**config.mk**
```make
export PLATFORM = ihp-sg13g2
export DESIGN_NAME = conv1_tile_scheduler
export DESIGN_NICKNAME = d
export VERILOG_FILES = /design/src/rtl/backbone_pkg.sv /design/src/rtl/conv1_tile_scheduler_coord_gen.sv /design/src/rtl/conv1_tile_scheduler.sv
export SDC_FILE = /design/constraint.sdc
export NUM_CORES = 1
export LEC_CHECK = 0
export BUFFER_PORTS_ARGS = -buffer_cell sg13g2_buf_2
export CAP_MARGIN = 15
export CORE_AREA = 18 18 81 84
export CTS_BUF_LIST = sg13g2_buf_8 sg13g2_buf_16
export DETAILED_ROUTE_END_ITERATION = 12
export DIE_AREA = 0 0 99 102
export GPL_TIMING_DRIVEN = 0
export PLACE_DENSITY = 0.78
export SYNTH_ARGS = -nofsm -noshare
export SYNTH_HDL_FRONTEND = slang
export SYNTH_SLANG_ARGS = --single-unit
```
**constraint.sdc**
```tcl
create_clock -name clk -period 1.9 [get_ports clk]
set_clock_uncertainty 0.05 [all_clocks]
set_input_delay 0.38 -clock clk [delete_from_list [all_inputs] [get_ports clk]]
set_output_delay 0.38 -clock clk [all_outputs]
set_load 0.01 [all_outputs]
```
**src/rtl/backbone_pkg.sv**
```systemverilog
`default_nettype none
// ============================================================================
// Module      : backbone_pkg
// Description : Shared types and constants for the conv1 backbone blocks.
//               Holds the tile-scheduler state encoding, the default conv1
//               tile geometry and a helper that derives the tile count.
// Revision    : 1.0 - initial release
// ============================================================================
package backbone_pkg;

    // Tile scheduler states.
    typedef enum logic [2:0] {
        S_IDLE  = 3'd0,
        S_ISSUE = 3'd1,
        S_WAIT  = 3'd2,
        S_DRAIN = 3'd3,
        S_DONE  = 3'd4
    } sched_state_t;

    // Default conv1 tile geometry.
    localparam int CONV1_COUT_TILE = 16;
    localparam int CONV1_ROW_TILE  = 8;

    // Number of output tiles in one conv1 job (CONV1_NTILES).
    function automatic int conv1_ntiles(input int cout, input int h_out,
                                        input int cout_tile, input int row_tile);
        return (cout / cout_tile) * (h_out / row_tile);
    endfunction

endpackage : backbone_pkg
`default_nettype wire

```
**src/rtl/conv1_tile_scheduler_coord_gen.sv**
```systemverilog
`default_nettype none
// ============================================================================
// Module      : conv1_tile_coord_gen
// Description : Tile coordinate generator for the conv1 tile scheduler.
//               Walks output-channel groups (inner) within row bands (outer)
//               and counts drained tiles.
// Ports       : clk, rst_n     - clock, async active-low reset
//               clear          - restart at tile (0,0), tile_idx = 0
//               advance        - current tile drained: count it, step coords
//               co_base        - first output channel of the current tile
//               oh_base        - first output row of the current tile
//               tile_idx       - tiles drained in this job
//               is_last        - current tile is the final tile of the job
// Revision    : 1.0 - initial release
// ============================================================================
module conv1_tile_coord_gen
    import backbone_pkg::*;
#(
    parameter int COUT      = 64,
    parameter int H_OUT     = 56,
    parameter int COUT_TILE = CONV1_COUT_TILE,
    parameter int ROW_TILE  = CONV1_ROW_TILE
) (
    input  logic                                clk,
    input  logic                                rst_n,
    input  logic                                clear,
    input  logic                                advance,
    output logic [$clog2(COUT)-1:0]             co_base,
    output logic [$clog2(H_OUT)-1:0]            oh_base,
    output logic [$clog2(conv1_ntiles(COUT, H_OUT, COUT_TILE, ROW_TILE)+1)-1:0] tile_idx,
    output logic                                is_last
);

    localparam int NTILES = conv1_ntiles(COUT, H_OUT, COUT_TILE, ROW_TILE);
    localparam int CO_W   = $clog2(COUT);
    localparam int OH_W   = $clog2(H_OUT);
    localparam int IDX_W  = $clog2(NTILES + 1);

    localparam logic [CO_W-1:0]  c_co_step = CO_W'(COUT_TILE);
    localparam logic [CO_W-1:0]  c_co_last = CO_W'(COUT - COUT_TILE);
    localparam logic [OH_W-1:0]  c_oh_step = OH_W'(ROW_TILE);
    localparam logic [OH_W-1:0]  c_oh_last = OH_W'(H_OUT - ROW_TILE);

    logic [CO_W-1:0]  r_co;
    logic [OH_W-1:0]  r_oh;
    logic [IDX_W-1:0] r_idx;
    logic             w_co_wrap;

    // Wrap is detected by value rather than by overflow so that COUT need
    // not be a power of two.
    assign w_co_wrap = (r_co == c_co_last);
    assign is_last   = w_co_wrap && (r_oh == c_oh_last);

    always_ff @(posedge clk or negedge rst_n) begin
        if (!rst_n) begin
            r_co  <= '0;
            r_oh  <= '0;
            r_idx <= '0;
        end else if (clear) begin
            r_co  <= '0;
            r_oh  <= '0;
            r_idx <= '0;
        end else if (advance) begin
            r_idx <= r_idx + IDX_W'(1);
            // The final tile keeps its coordinates so they remain readable
            // after the job completes.
            if (!is_last) begin
                if (w_co_wrap) begin
                    r_co <= '0;
                    r_oh <= r_oh + c_oh_step;
                end else begin
                    r_co <= r_co + c_co_step;
                end
            end
        end
    end

    assign co_base  = r_co;
    assign oh_base  = r_oh;
    assign tile_idx = r_idx;

endmodule : conv1_tile_coord_gen
`default_nettype wire

```
**src/rtl/conv1_tile_scheduler.sv**
```systemverilog
`default_nettype none
// ============================================================================
// Module      : conv1_tile_scheduler
// Description : Sequences the conv1 GEMM engine over output tiles, one tile
//               per engine run, row band outer / channel group inner. Each
//               finished tile is handed to the output drain before the next
//               tile is issued.
// Ports       : clk, rst_n          - clock, async active-low reset
//               start, abort        - job control from the AXIS wrapper FSM
//               busy, done          - job status (done is sticky)
//               tile_start          - one-cycle pulse to the engine
//               tile_co_base/oh_base- coordinates of the current tile
//               tile_done           - engine completion pulse
//               drain_valid/ready   - finished-tile handshake to the drain
//               drain_last          - final tile of the job
//               tile_idx            - tiles completed and drained this job
//               perf_busy_cyc       - cycles spent busy (CONV1_SCHED_PERF_EN)
//               perf_stall_cyc      - drain stall cycles (CONV1_SCHED_PERF_EN)
// Options     : define CONV1_SCHED_PERF_EN to add the performance counters.
// Revision    : 1.0 - initial release
// ============================================================================
module conv1_tile_scheduler
    import backbone_pkg::*;
#(
    parameter int COUT      = 64,
    parameter int H_OUT     = 56,
    parameter int COUT_TILE = CONV1_COUT_TILE,
    parameter int ROW_TILE  = CONV1_ROW_TILE
) (
    input  logic                                clk,
    input  logic                                rst_n,
    input  logic                                start,
    input  logic                                abort,
    output logic                                busy,
    output logic                                done,
    output logic                                tile_start,
    output logic [$clog2(COUT)-1:0]             tile_co_base,
    output logic [$clog2(H_OUT)-1:0]            tile_oh_base,
    input  logic                                tile_done,
    output logic                                drain_valid,
    input  logic                                drain_ready,
    output logic                                drain_last,
`ifdef CONV1_SCHED_PERF_EN
    output logic [$clog2(conv1_ntiles(COUT, H_OUT, COUT_TILE, ROW_TILE)+1)-1:0] tile_idx,
    output logic [31:0]                         perf_busy_cyc,
    output logic [31:0]                         perf_stall_cyc
`else
    output logic [$clog2(conv1_ntiles(COUT, H_OUT, COUT_TILE, ROW_TILE)+1)-1:0] tile_idx
`endif
);

    sched_state_t r_state;
    logic         r_busy;
    logic         r_done;
    logic         r_tile_start;
    logic         r_drain_valid;
    logic         r_drain_last;

    logic         w_active;
    logic         w_clear;
    logic         w_advance;
    logic         w_is_last;

    assign w_active  = (r_state == S_ISSUE) || (r_state == S_WAIT) ||
                       (r_state == S_DRAIN);
    assign w_clear   = ((r_state == S_IDLE) || (r_state == S_DONE)) && start;
    // Abort outranks the drain handshake, so an aborted tile is not counted.
    assign w_advance = (r_state == S_DRAIN) && drain_ready && !abort;

    conv1_tile_coord_gen #(
        .COUT      (COUT),
        .H_OUT     (H_OUT),
        .COUT_TILE (COUT_TILE),
        .ROW_TILE  (ROW_TILE)
    ) u_coord_gen (
        .clk      (clk),
        .rst_n    (rst_n),
        .clear    (w_clear),
        .advance  (w_advance),
        .co_base  (tile_co_base),
        .oh_base  (tile_oh_base),
        .tile_idx (tile_idx),
        .is_last  (w_is_last)
    );

    // busy and tile_start are registered decodes of the state held during
    // the previous cycle, so both rise one cycle after S_ISSUE is entered.
    // drain_valid/drain_last are set on the same edge that enters S_DRAIN,
    // which keeps the handshake aligned with the state.
    always_ff @(posedge clk or negedge rst_n) begin
        if (!rst_n) begin
            r_state       <= S_IDLE;
            r_busy        <= 1'b0;
            r_done        <= 1'b0;
            r_tile_start  <= 1'b0;
            r_drain_valid <= 1'b0;
            r_drain_last  <= 1'b0;
        end else begin
            r_tile_start <= 1'b0;
            r_busy       <= w_active;
            if (w_active && abort) begin
                r_state       <= S_IDLE;
                r_busy        <= 1'b0;
                r_drain_valid <= 1'b0;
                r_drain_last  <= 1'b0;
            end else begin
                case (r_state)
                    S_IDLE, S_DONE: begin
                        if (start) begin
                            r_done  <= 1'b0;
                            r_state <= S_ISSUE;
                        end
                    end
                    S_ISSUE: begin
                        r_tile_start <= 1'b1;
                        r_state      <= S_WAIT;
                    end
                    S_WAIT: begin
                        if (tile_done) begin
                            r_drain_valid <= 1'b1;
                            r_drain_last  <= w_is_last;
                            r_state       <= S_DRAIN;
                        end
                    end
                    S_DRAIN: begin
                        if (drain_ready) begin
                            r_drain_valid <= 1'b0;
                            r_drain_last  <= 1'b0;
                            if (r_drain_last) begin
                                r_done  <= 1'b1;
                                r_state <= S_DONE;
                            end else begin
                                r_state <= S_ISSUE;
                            end
                        end
                    end
                    default: r_state <= S_IDLE;
                endcase
            end
        end
    end

    assign busy        = r_busy;
    assign done        = r_done;
    assign tile_start  = r_tile_start;
    assign drain_valid = r_drain_valid;
    assign drain_last  = r_drain_last;

`ifdef CONV1_SCHED_PERF_EN
    logic [31:0] r_perf_busy;
    logic [31:0] r_perf_stall;

    // Counters saturate rather than wrap; outside an active job they hold.
    always_ff @(posedge clk or negedge rst_n) begin
        if (!rst_n) begin
            r_perf_busy  <= '0;
            r_perf_stall <= '0;
        end else if (w_clear) begin
            r_perf_busy  <= '0;
            r_perf_stall <= '0;
        end else begin
            if (w_active && (r_perf_busy != '1)) begin
                r_perf_busy <= r_perf_busy + 32'd1;
            end
            if ((r_state == S_DRAIN) && !drain_ready && (r_perf_stall != '1)) begin
                r_perf_stall <= r_perf_stall + 32'd1;
            end
        end
    end

    assign perf_busy_cyc  = r_perf_busy;
    assign perf_stall_cyc = r_perf_stall;
`endif

endmodule : conv1_tile_scheduler
`default_nettype wire

```
==> results of run 1 <==
-- where the power goes --
part | total (W) | internal [W] | switching (W)
sequential | 0.000580 | 0.000561 | 0.0000183
clock | 0.000298 | 0.000197 | 0.000102
combinational | 0.000139 | 0.0000595 | 0.0000793
-- logic make-up (layout without fill, tap and decap cells) --
kind of cell	Yosys count	after routing	synth area share (%)
other cells	1	7	0.4167
compound gates	11	11	6.352
mux	2	2	2.083
buf+inv	16	48	7.083
simple gates	49	49	29.27
xor+xnor	5	5	4.167
flops	18	18	50.63
-- cells in the final DEF (no fill, tap or decap), types with 2 or more instances in the layout --
cell type,Yosys,routed
dfrbpq_1,18,18
nor3_1,4,4
nor2b_1,4,4
o21ai_1,2,2
a21oi_1,6,6
nor2_1,7,7
buf_2,1,21
inv_1,6,8
nor4_2,3,3
buf_8,1,6
tielo,1,7
nand3b_1,5,5
nand2b_1,2,2
nand4_1,4,4
buf_1,8,13
nand2_1,5,5
nand3_1,4,4
and2_1,4,4
xnor2_1,4,4
mux2_1,2,2
-- registers in the layout, indices dropped and copies added, names as in the netlist --
signal                count
busy                      1
done                      1
drain_last                1
drain_valid               1
r_state                   3
tile_start                1
u_coord_gen.co_base       2
u_coord_gen.oh_base       3
u_coord_gen.tile_idx      5
-- worst min-delay path by stage --
stage | slack (ps) | cells after the start | endpoint
after global routing | 270 | 2 | drain_valid
after global placement | 230 | 2 | drain_valid
final | 230 | 2 | drain_valid
after CTS | 240 | 2 | drain_valid
after floorplan | 240 | 2 | done
after detailed placement | 230 | 2 | drain_valid
-- critical path, delay by kind of cell, from the launching register on --
family                 cells  cell delay, ps
AO/OA/AOI/OAI              1              70
AND/OR/NAND/NOR            2             270
multiplexers               1             130
flip-flops                 1             180
buffers and inverters      4             460
-- per-stage QoR --
stage	instances	util, %	setup WS, ps	cell area, um^2
finish	140	53.17	619.6	2132
detailed placement	133	49.95	523.7	2003
global route	140	53.17	551.4	2132
CTS	140	53.17	625.7	2132
global placement	128	49.05	667.9	1967
floorplan	108	-	822.1	1785
-- area by class of cell --
| class | instances | area [um^2] | area share (%) |
|---|---|---|---|
| clock buffer | 5 | 117.9 | 5.532 |
| sequential | 18 | 881.8 | 41.36 |
| timing repair buffer | 25 | 217.7 | 10.21 |
| tie | 7 | 50.80 | 2.383 |
| multi-input combinational | 67 | 729.4 | 34.21 |
| clock inverter | 2 | 10.89 | 0.5106 |
| buffer | 10 | 90.72 | 4.255 |
| inverter | 6 | 32.66 | 1.532 |
-- metal layers --
| layer | GRT usage (%) | up-vias | routed length (um) |
|---|---|---|---|
| Metal5 | 0 | - | 0 |
| Metal3 | 6.986 | 8 | 1321 |
| Metal4 | 0 | 0 | 43 |
| Metal1 | - | 427 | - |
| Metal2 | 13.40 | 355 | 1807 |
==> out/results.ini, run 1 <==
[place]
portBuffers=20
dp.final_hpwl_um=2491
place.gp.congestion=0.4725

[setup_path]
r2r_cells=8
timing.rr.end=u_coord_gen.co_base[4]
regToRegStartpoint=r_state[1]
critPathLaunchType=register
worstPathArrival_ps=1250
startpoint=r_state[1]
cp_common_cell=buf_1
crit_path_max_fanout=8
end_kind=register
worstSetupPathType=reg -> reg
setup.worst_path.end=u_coord_gen.co_base[4]
cpPeakStageDelay_ps=180
required_ps=1870
path_cells=buf_8 > buf_1 > nor2_2 > and2_1 > buf_1 > buf_1 > a21oi_1 > mux2_1
crit_path_top_delay_cell=dfrbpq_1
rrSetupSlack_ps=620

[floorplan]
pin_count=28
tap_cells=0
dieWidth_um=99
initial_core_util_pct=43.44
die_height_um=102
coreArea_um2=4010
dieArea_um2=10100
core.rowCount=17

[yosys]
synth_cells=102
postSynthAreaPerCell_um2=17.08
yosysMostFrequentCell=dfrbpq_1
ys_types=31
ys.flop_type=dfrbpq_1
yosysTopAreaCellShare_pct=50.63
synth_area_leader_cell=dfrbpq_1
ys_top_cells_by_area=dfrbpq_1, nor4_2, nand3b_1
synth_common_cells=dfrbpq_1, buf_1, nor2_1, a21oi_1, inv_1
yosys_warnings=1
syn_area_um2=1742
seq_area_frac_synth_pct=50.63
synth-seq-cells=18

[sta]
hold_slack_ps=234.5
finalHoldViolations=0
rsz0062_at_grt=no
drv_slew=0
relSlewSlack_pct=90.43
fmax_mhz=781.0
fin_crit_ps=1280
fin_crit_sh_pct=67.39
tns_ps=0
setup-violations-final=0
drv_fanout=0
worst_slew_pin_slew_ps=240.0

[global_route]
grt_max_degree=9
grt_first_pass_wirelength_um=5119
first_global_vias=793
grt_overflow=0
antenna_found_initial=0
track_usage_pct=4.933

[clock_network]
clock_path_buffers=2
clk_latency_ps=140
cts_resized=0
cts_tree=built
path_clk_slew_ps=20
cts_setup_buffers=0
cts_hold_buffers=0
cts_root_buf=buf_8
cts_sinks=18
cts-buffers-inserted=5
htree_levels=2

[power_and_ir_drop]
p_per_area_nw_per_um2=477.0
peakVddDrop_v=0.001824
total_power_w=0.001017
power.leakage_nw=126.9

[drt]
drt_iter0_drc=92
via_count=790
firstDrtPassIters=2
ant_nets=0
routed_wl_um=3172
drc_errors=0
wire_per_inst_um=22.66
viasPerCell=5.643

[cells_and_area]
nets=146
num_antenna_cells=0
final_layout_size_suffix_gt1_share_pct=24.29
fillers=235
syn2layout_area_growth_pct=22.40

[status]
status=complete, no violations

[hold_path]
min_path_type=reg -> reg
hold_start=drain_valid

[run]
max-cap-violations=0

No activity file was read; power rests on OpenSTA's default activity.
==> inputs of run 2 (changes only) <==
==> constraint.sdc (replaced) <==
create_clock -name clk -period 1.2 [get_ports clk]
set_clock_uncertainty 0.05 [all_clocks]
set_input_delay 0.24 -clock clk [delete_from_list [all_inputs] [get_ports clk]]
set_output_delay 0.24 -clock clk [all_outputs]
set_load 0.01 [all_outputs]
==> out/results.ini, run 2 (synthesized netlist as in run 1, its figures left out) <==
[status]
status=complete, no violations

[global_route]
grt_overflow=0
track_usage_pct=4.975
antenna_found_initial=0
grt_first_pass_wirelength_um=5169
first_global_vias=798
grt_max_degree=9

[floorplan]
tap_cells=0
initial_core_util_pct=43.44
dieArea_um2=10100
coreArea_um2=4010
core.rowCount=17
pin_count=28
dieWidth_um=99
die_height_um=102

[clock_network]
htree_levels=2
cts_hold_buffers=0
cts_sinks=18
cts_tree=built
clock_path_buffers=2
path_clk_slew_ps=20
cts-buffers-inserted=5
cts_root_buf=buf_8
clk_latency_ps=140

[sta]
fin_crit_sh_pct=91.40
hold_slack_ps=234.6
fmax_mhz=911.8
setup-violations-final=0
fin_crit_ps=1097
finalHoldViolations=0
worst_slew_pin_slew_ps=244.4
relSlewSlack_pct=90.25
drv_fanout=0
drv_slew=0
rsz0062_at_grt=no

[drt]
viasPerCell=5.486
drc_errors=0
ant_nets=0
wire_per_inst_um=22.49
routed_wl_um=3193
firstDrtPassIters=4
drt_iter0_drc=88
via_count=779

[place]
place.gp.congestion=0.4725
dp.cells=133
dp.final_hpwl_um=2491
place_area_um2=2003
portBuffers=20

[power_and_ir_drop]
total_power_w=0.001631
p_per_area_nw_per_um2=752.7
peakVddDrop_v=0.001968
power.leakage_nw=125.5

[cells_and_area]
nets=148
final_common_cell=buf_2
final_layout_size_suffix_gt1_share_pct=26.06
num_antenna_cells=0
syn2layout_area_growth_pct=24.37
largest_reg_flops=5
final_area_um2=2166
final_core_util_pct=54.03
fillers=233
final_cell_mix=buf_2, dfrbpq_1, buf_1
stdcell_count=142

[setup_path]
rrSetupSlack_ps=100
end_kind=register
timing.rr.end=u_coord_gen.tile_idx[4]
required_ps=1170
critPathLaunchType=register
crit_path_max_fanout=8
worstPathArrival_ps=1070
regToRegStartpoint=r_state[1]
r2r_cells=6
worstSetupPathType=reg -> reg

[hold_path]
hold_start=drain_valid
hold_end=drain_valid
min_path_cells=2
min_path_type=reg -> reg

[run]
max-cap-violations=0

-- run 2: cell count changes in the layout (fill, tap and decap cells not counted) --
| cell | previous run | this run |
|---|---|---|
| buf_8 | 6 | 7 |
| buf_2 | 21 | 22 |
| dfrbpq_1 | 18 | 17 |
| dfrbpq_2 | 0 | 1 |
-- run 2: report_power, final --
part           internal [W]  switching (W)
registers          0.000890      0.0000288
logic              0.000110       0.000129
clock network      0.000311       0.000161
-- run 2: worst max path at each step --
stage / from / endpoint / slack (ps) / cells after the start
finish: r_state[1] / u_coord_gen.tile_idx[4] / 100 / 6
floorplan: r_state[2] / u_coord_gen.co_base[5] / 240 / 4
global route: r_state[2] / u_coord_gen.co_base[5] / 20 / 4
detailed placement: r_state[1] / u_coord_gen.co_base[4] / -70 / 8
global placement: abort / u_coord_gen.co_base[5] / 110 / 5
CTS: r_state[1] / u_coord_gen.co_base[5] / 20 / 6
-- run 2: critical path, cell delays in order (launching register included) --
cell      delay (ps)
dfrbpq_2         180
buf_8             70
buf_8             70
nand4_1          160
nor4_2           220
a221oi_1         110
nand2b_1         100
-- run 2: metal layers --
metal	routed length [um]	track usage (%)	vias to the layer above
Metal5	0	0	-
Metal4	63	0	0
Metal3	1310	7.023	11
Metal2	1818	13.54	338
Metal1	-	-	430
-- run 2: repair_timing --
action | 4_1_cts | 5_1_grt
setup endpoints to repair | 1 | 8
pin swaps | 1 | 3
gates resized for setup | 1 | 4
setup buffers | 1 | 1
-- run 2: through the flow --
stage	setup slack [ps]	setup TNS, ps
2_1_floorplan	243.2	0
3_3_place_gp	107.9	0
3_5_place_dp	-67.91	-104.2
4_1_cts	23.06	0
5_1_grt	20.74	0
6_report	103.3	0
-- run 2: final cells by class --
| class | instances | area, um^2 | share of cell area, % |
|---|---|---|---|
| Clock buffer | 5 | 117.9 | 5.444 |
| Sequential cell | 18 | 883.6 | 40.79 |
| Tie cell | 7 | 50.80 | 2.345 |
| Inverter | 6 | 32.66 | 1.508 |
| Timing Repair Buffer | 27 | 250.4 | 11.56 |
| Buffer | 10 | 90.72 | 4.188 |
| Multi-Input combinational cell | 67 | 729.4 | 33.67 |
| Clock inverter | 2 | 10.89 | 0.5025 |
==> inputs of run 3 (changes only) <==
--- a/config.mk
+++ b/config.mk
@@ -12,7 +12,7 @@
 export DETAILED_ROUTE_END_ITERATION = 12
 export DIE_AREA = 0 0 99 102
 export GPL_TIMING_DRIVEN = 0
-export PLACE_DENSITY = 0.78
+export PLACE_DENSITY = 0.7
 export SYNTH_ARGS = -nofsm -noshare
 export SYNTH_HDL_FRONTEND = slang
 export SYNTH_SLANG_ARGS = --single-unit
==> out/results.ini, run 3 (synthesized netlist as in run 1, its figures left out) <==
[sta]
setup-violations-final=0
worst_slack_ps=79.64
relSlewSlack_pct=90.84
fmax_mhz=892.6
rsz0062_at_grt=no
worst_slew_pin_slew_ps=229.7
fin_crit_ps=1120
fin_crit_sh_pct=93.36
finalHoldViolations=0
drv_slew=0
drv_fanout=0

[setup_path]
cp_top_family=simple AND/OR/NAND/NOR gates
cp_common_cell=buf_8
worstSetupPathType=reg -> reg
cpPeakStageDelay_ps=230
worstPathArrival_ps=1090
crit_path_top_delay_cell=nor4_2
critPathLaunchType=register
crit_path_max_fanout=8
cp_num_buf_inv=2
required_ps=1170
end_kind=register
path_cells=buf_8 > buf_8 > nand4_1 > nor4_2 > a221oi_1 > nand2b_1

[floorplan]
dieArea_um2=10100
coreArea_um2=4010
dieWidth_um=99
core.rowCount=17
tap_cells=0
pin_count=28
initial_core_util_pct=43.44
die_height_um=102

[global_route]
first_global_vias=835
grt_first_pass_wirelength_um=4939
grt_overflow=0
track_usage_pct=4.756
grt_max_degree=9
antenna_found_initial=0

[clock_network]
path_clk_slew_ps=20
cts-buffers-inserted=5
cts_sinks=18
cts_tree=built
clock_path_buffers=2
htree_levels=2
cts_root_buf=buf_8
clk_latency_ps=140

[place]
place_ws_ps=-56.97
portBuffers=20
place_area_um2=2003
place.gp.congestion=0.4916
dp.final_hpwl_um=2410

[cells_and_area]
syn2layout_area_growth_pct=23.96
final_common_cell=buf_2
final_layout_size_suffix_gt1_share_pct=26.24
nets=147
final_area_um2=2159
final_cell_mix=buf_2, dfrbpq_1, buf_1
num_antenna_cells=0
largest_reg_flops=5

[power_and_ir_drop]
peakVddDrop_v=0.002431
total_power_w=0.001621
p_per_area_nw_per_um2=751.0
power.leakage_nw=125.8

[drt]
drt_iter0_drc=70
via_count=785
firstDrtPassIters=4
drc_errors=0
ant_nets=0
wire_per_inst_um=22.42
viasPerCell=5.567
routed_wl_um=3161

[run]
max-cap-violations=0

[hold_path]
min_path_type=reg -> reg

[status]
status=complete, no violations

run 3: changes by cell type in the layout (fill, tap and decap cells not counted):
cell   before  now
buf_1      13   12
run 3: per-layer routing:
| metal | GRT usage (%) | routed length [um] | up-vias |
|---|---|---|---|
| Metal1 | - | - | 428 |
| Metal5 | 0 | 0 | - |
| Metal3 | 7.729 | 1505 | 11 |
| Metal4 | 0 | 97 | 0 |
| Metal2 | 11.66 | 1558 | 346 |
run 3: area by class of cell:
class	count	area, um^2
plain buffers	10	90.72
inverters	6	32.66
repair buffers	26	243.1
clock inverters	2	10.89
tie cells	7	50.80
multi-input cells	67	729.4
fillers	236	1851
clock buffers	5	117.9
flip-flops and latches	18	883.6
run 3: what timing repair did:
action	4_1_cts	5_1_grt
hold endpoints to repair	0	0
setup endpoints to repair	1	5
pin swaps	0	3
gates resized for setup	1	4
setup buffers	0	1
hold buffers	0	0
run 3: path summary, 6_finish.rpt:
check / start / end / slack [ps] / cells after the start
min reg2reg: drain_valid / drain_valid / 230 / 2
max reg2reg: r_state[1] / u_coord_gen.tile_idx[4] / 80 / 6
max in group asynchronous: rst_n / u_coord_gen.co_base[4] / 560 / 2
min: drain_valid / drain_valid / 230 / 2
min in group asynchronous: rst_n / r_state[1] / 240 / 1
max: r_state[1] / u_coord_gen.tile_idx[4] / 80 / 6
run 3: worst min-delay path, stage by stage (launching register included):
cell,delay [ps]
dfrbpq_1,170
inv_1,30
a21oi_1,50
run 3: per-stage QoR:
step	hold slack [ps]	instances	TNS, ps	utilization (%)
2_1_floorplan	236.9	108	0	-
3_3_place_gp	221.8	128	0	49.05
3_5_place_dp	229.6	133	-86.60	49.95
4_1_cts	236.7	140	0	53.21
5_1_grt	233.8	141	0	53.85
6_report	233.0	141	0	53.85
run 3: where the power goes:
part	total (W)	switching (W)	internal [W]
clock	0.000467	0.000156	0.000311
combinational	0.000235	0.000128	0.000107
sequential	0.000920	0.0000290	0.000890
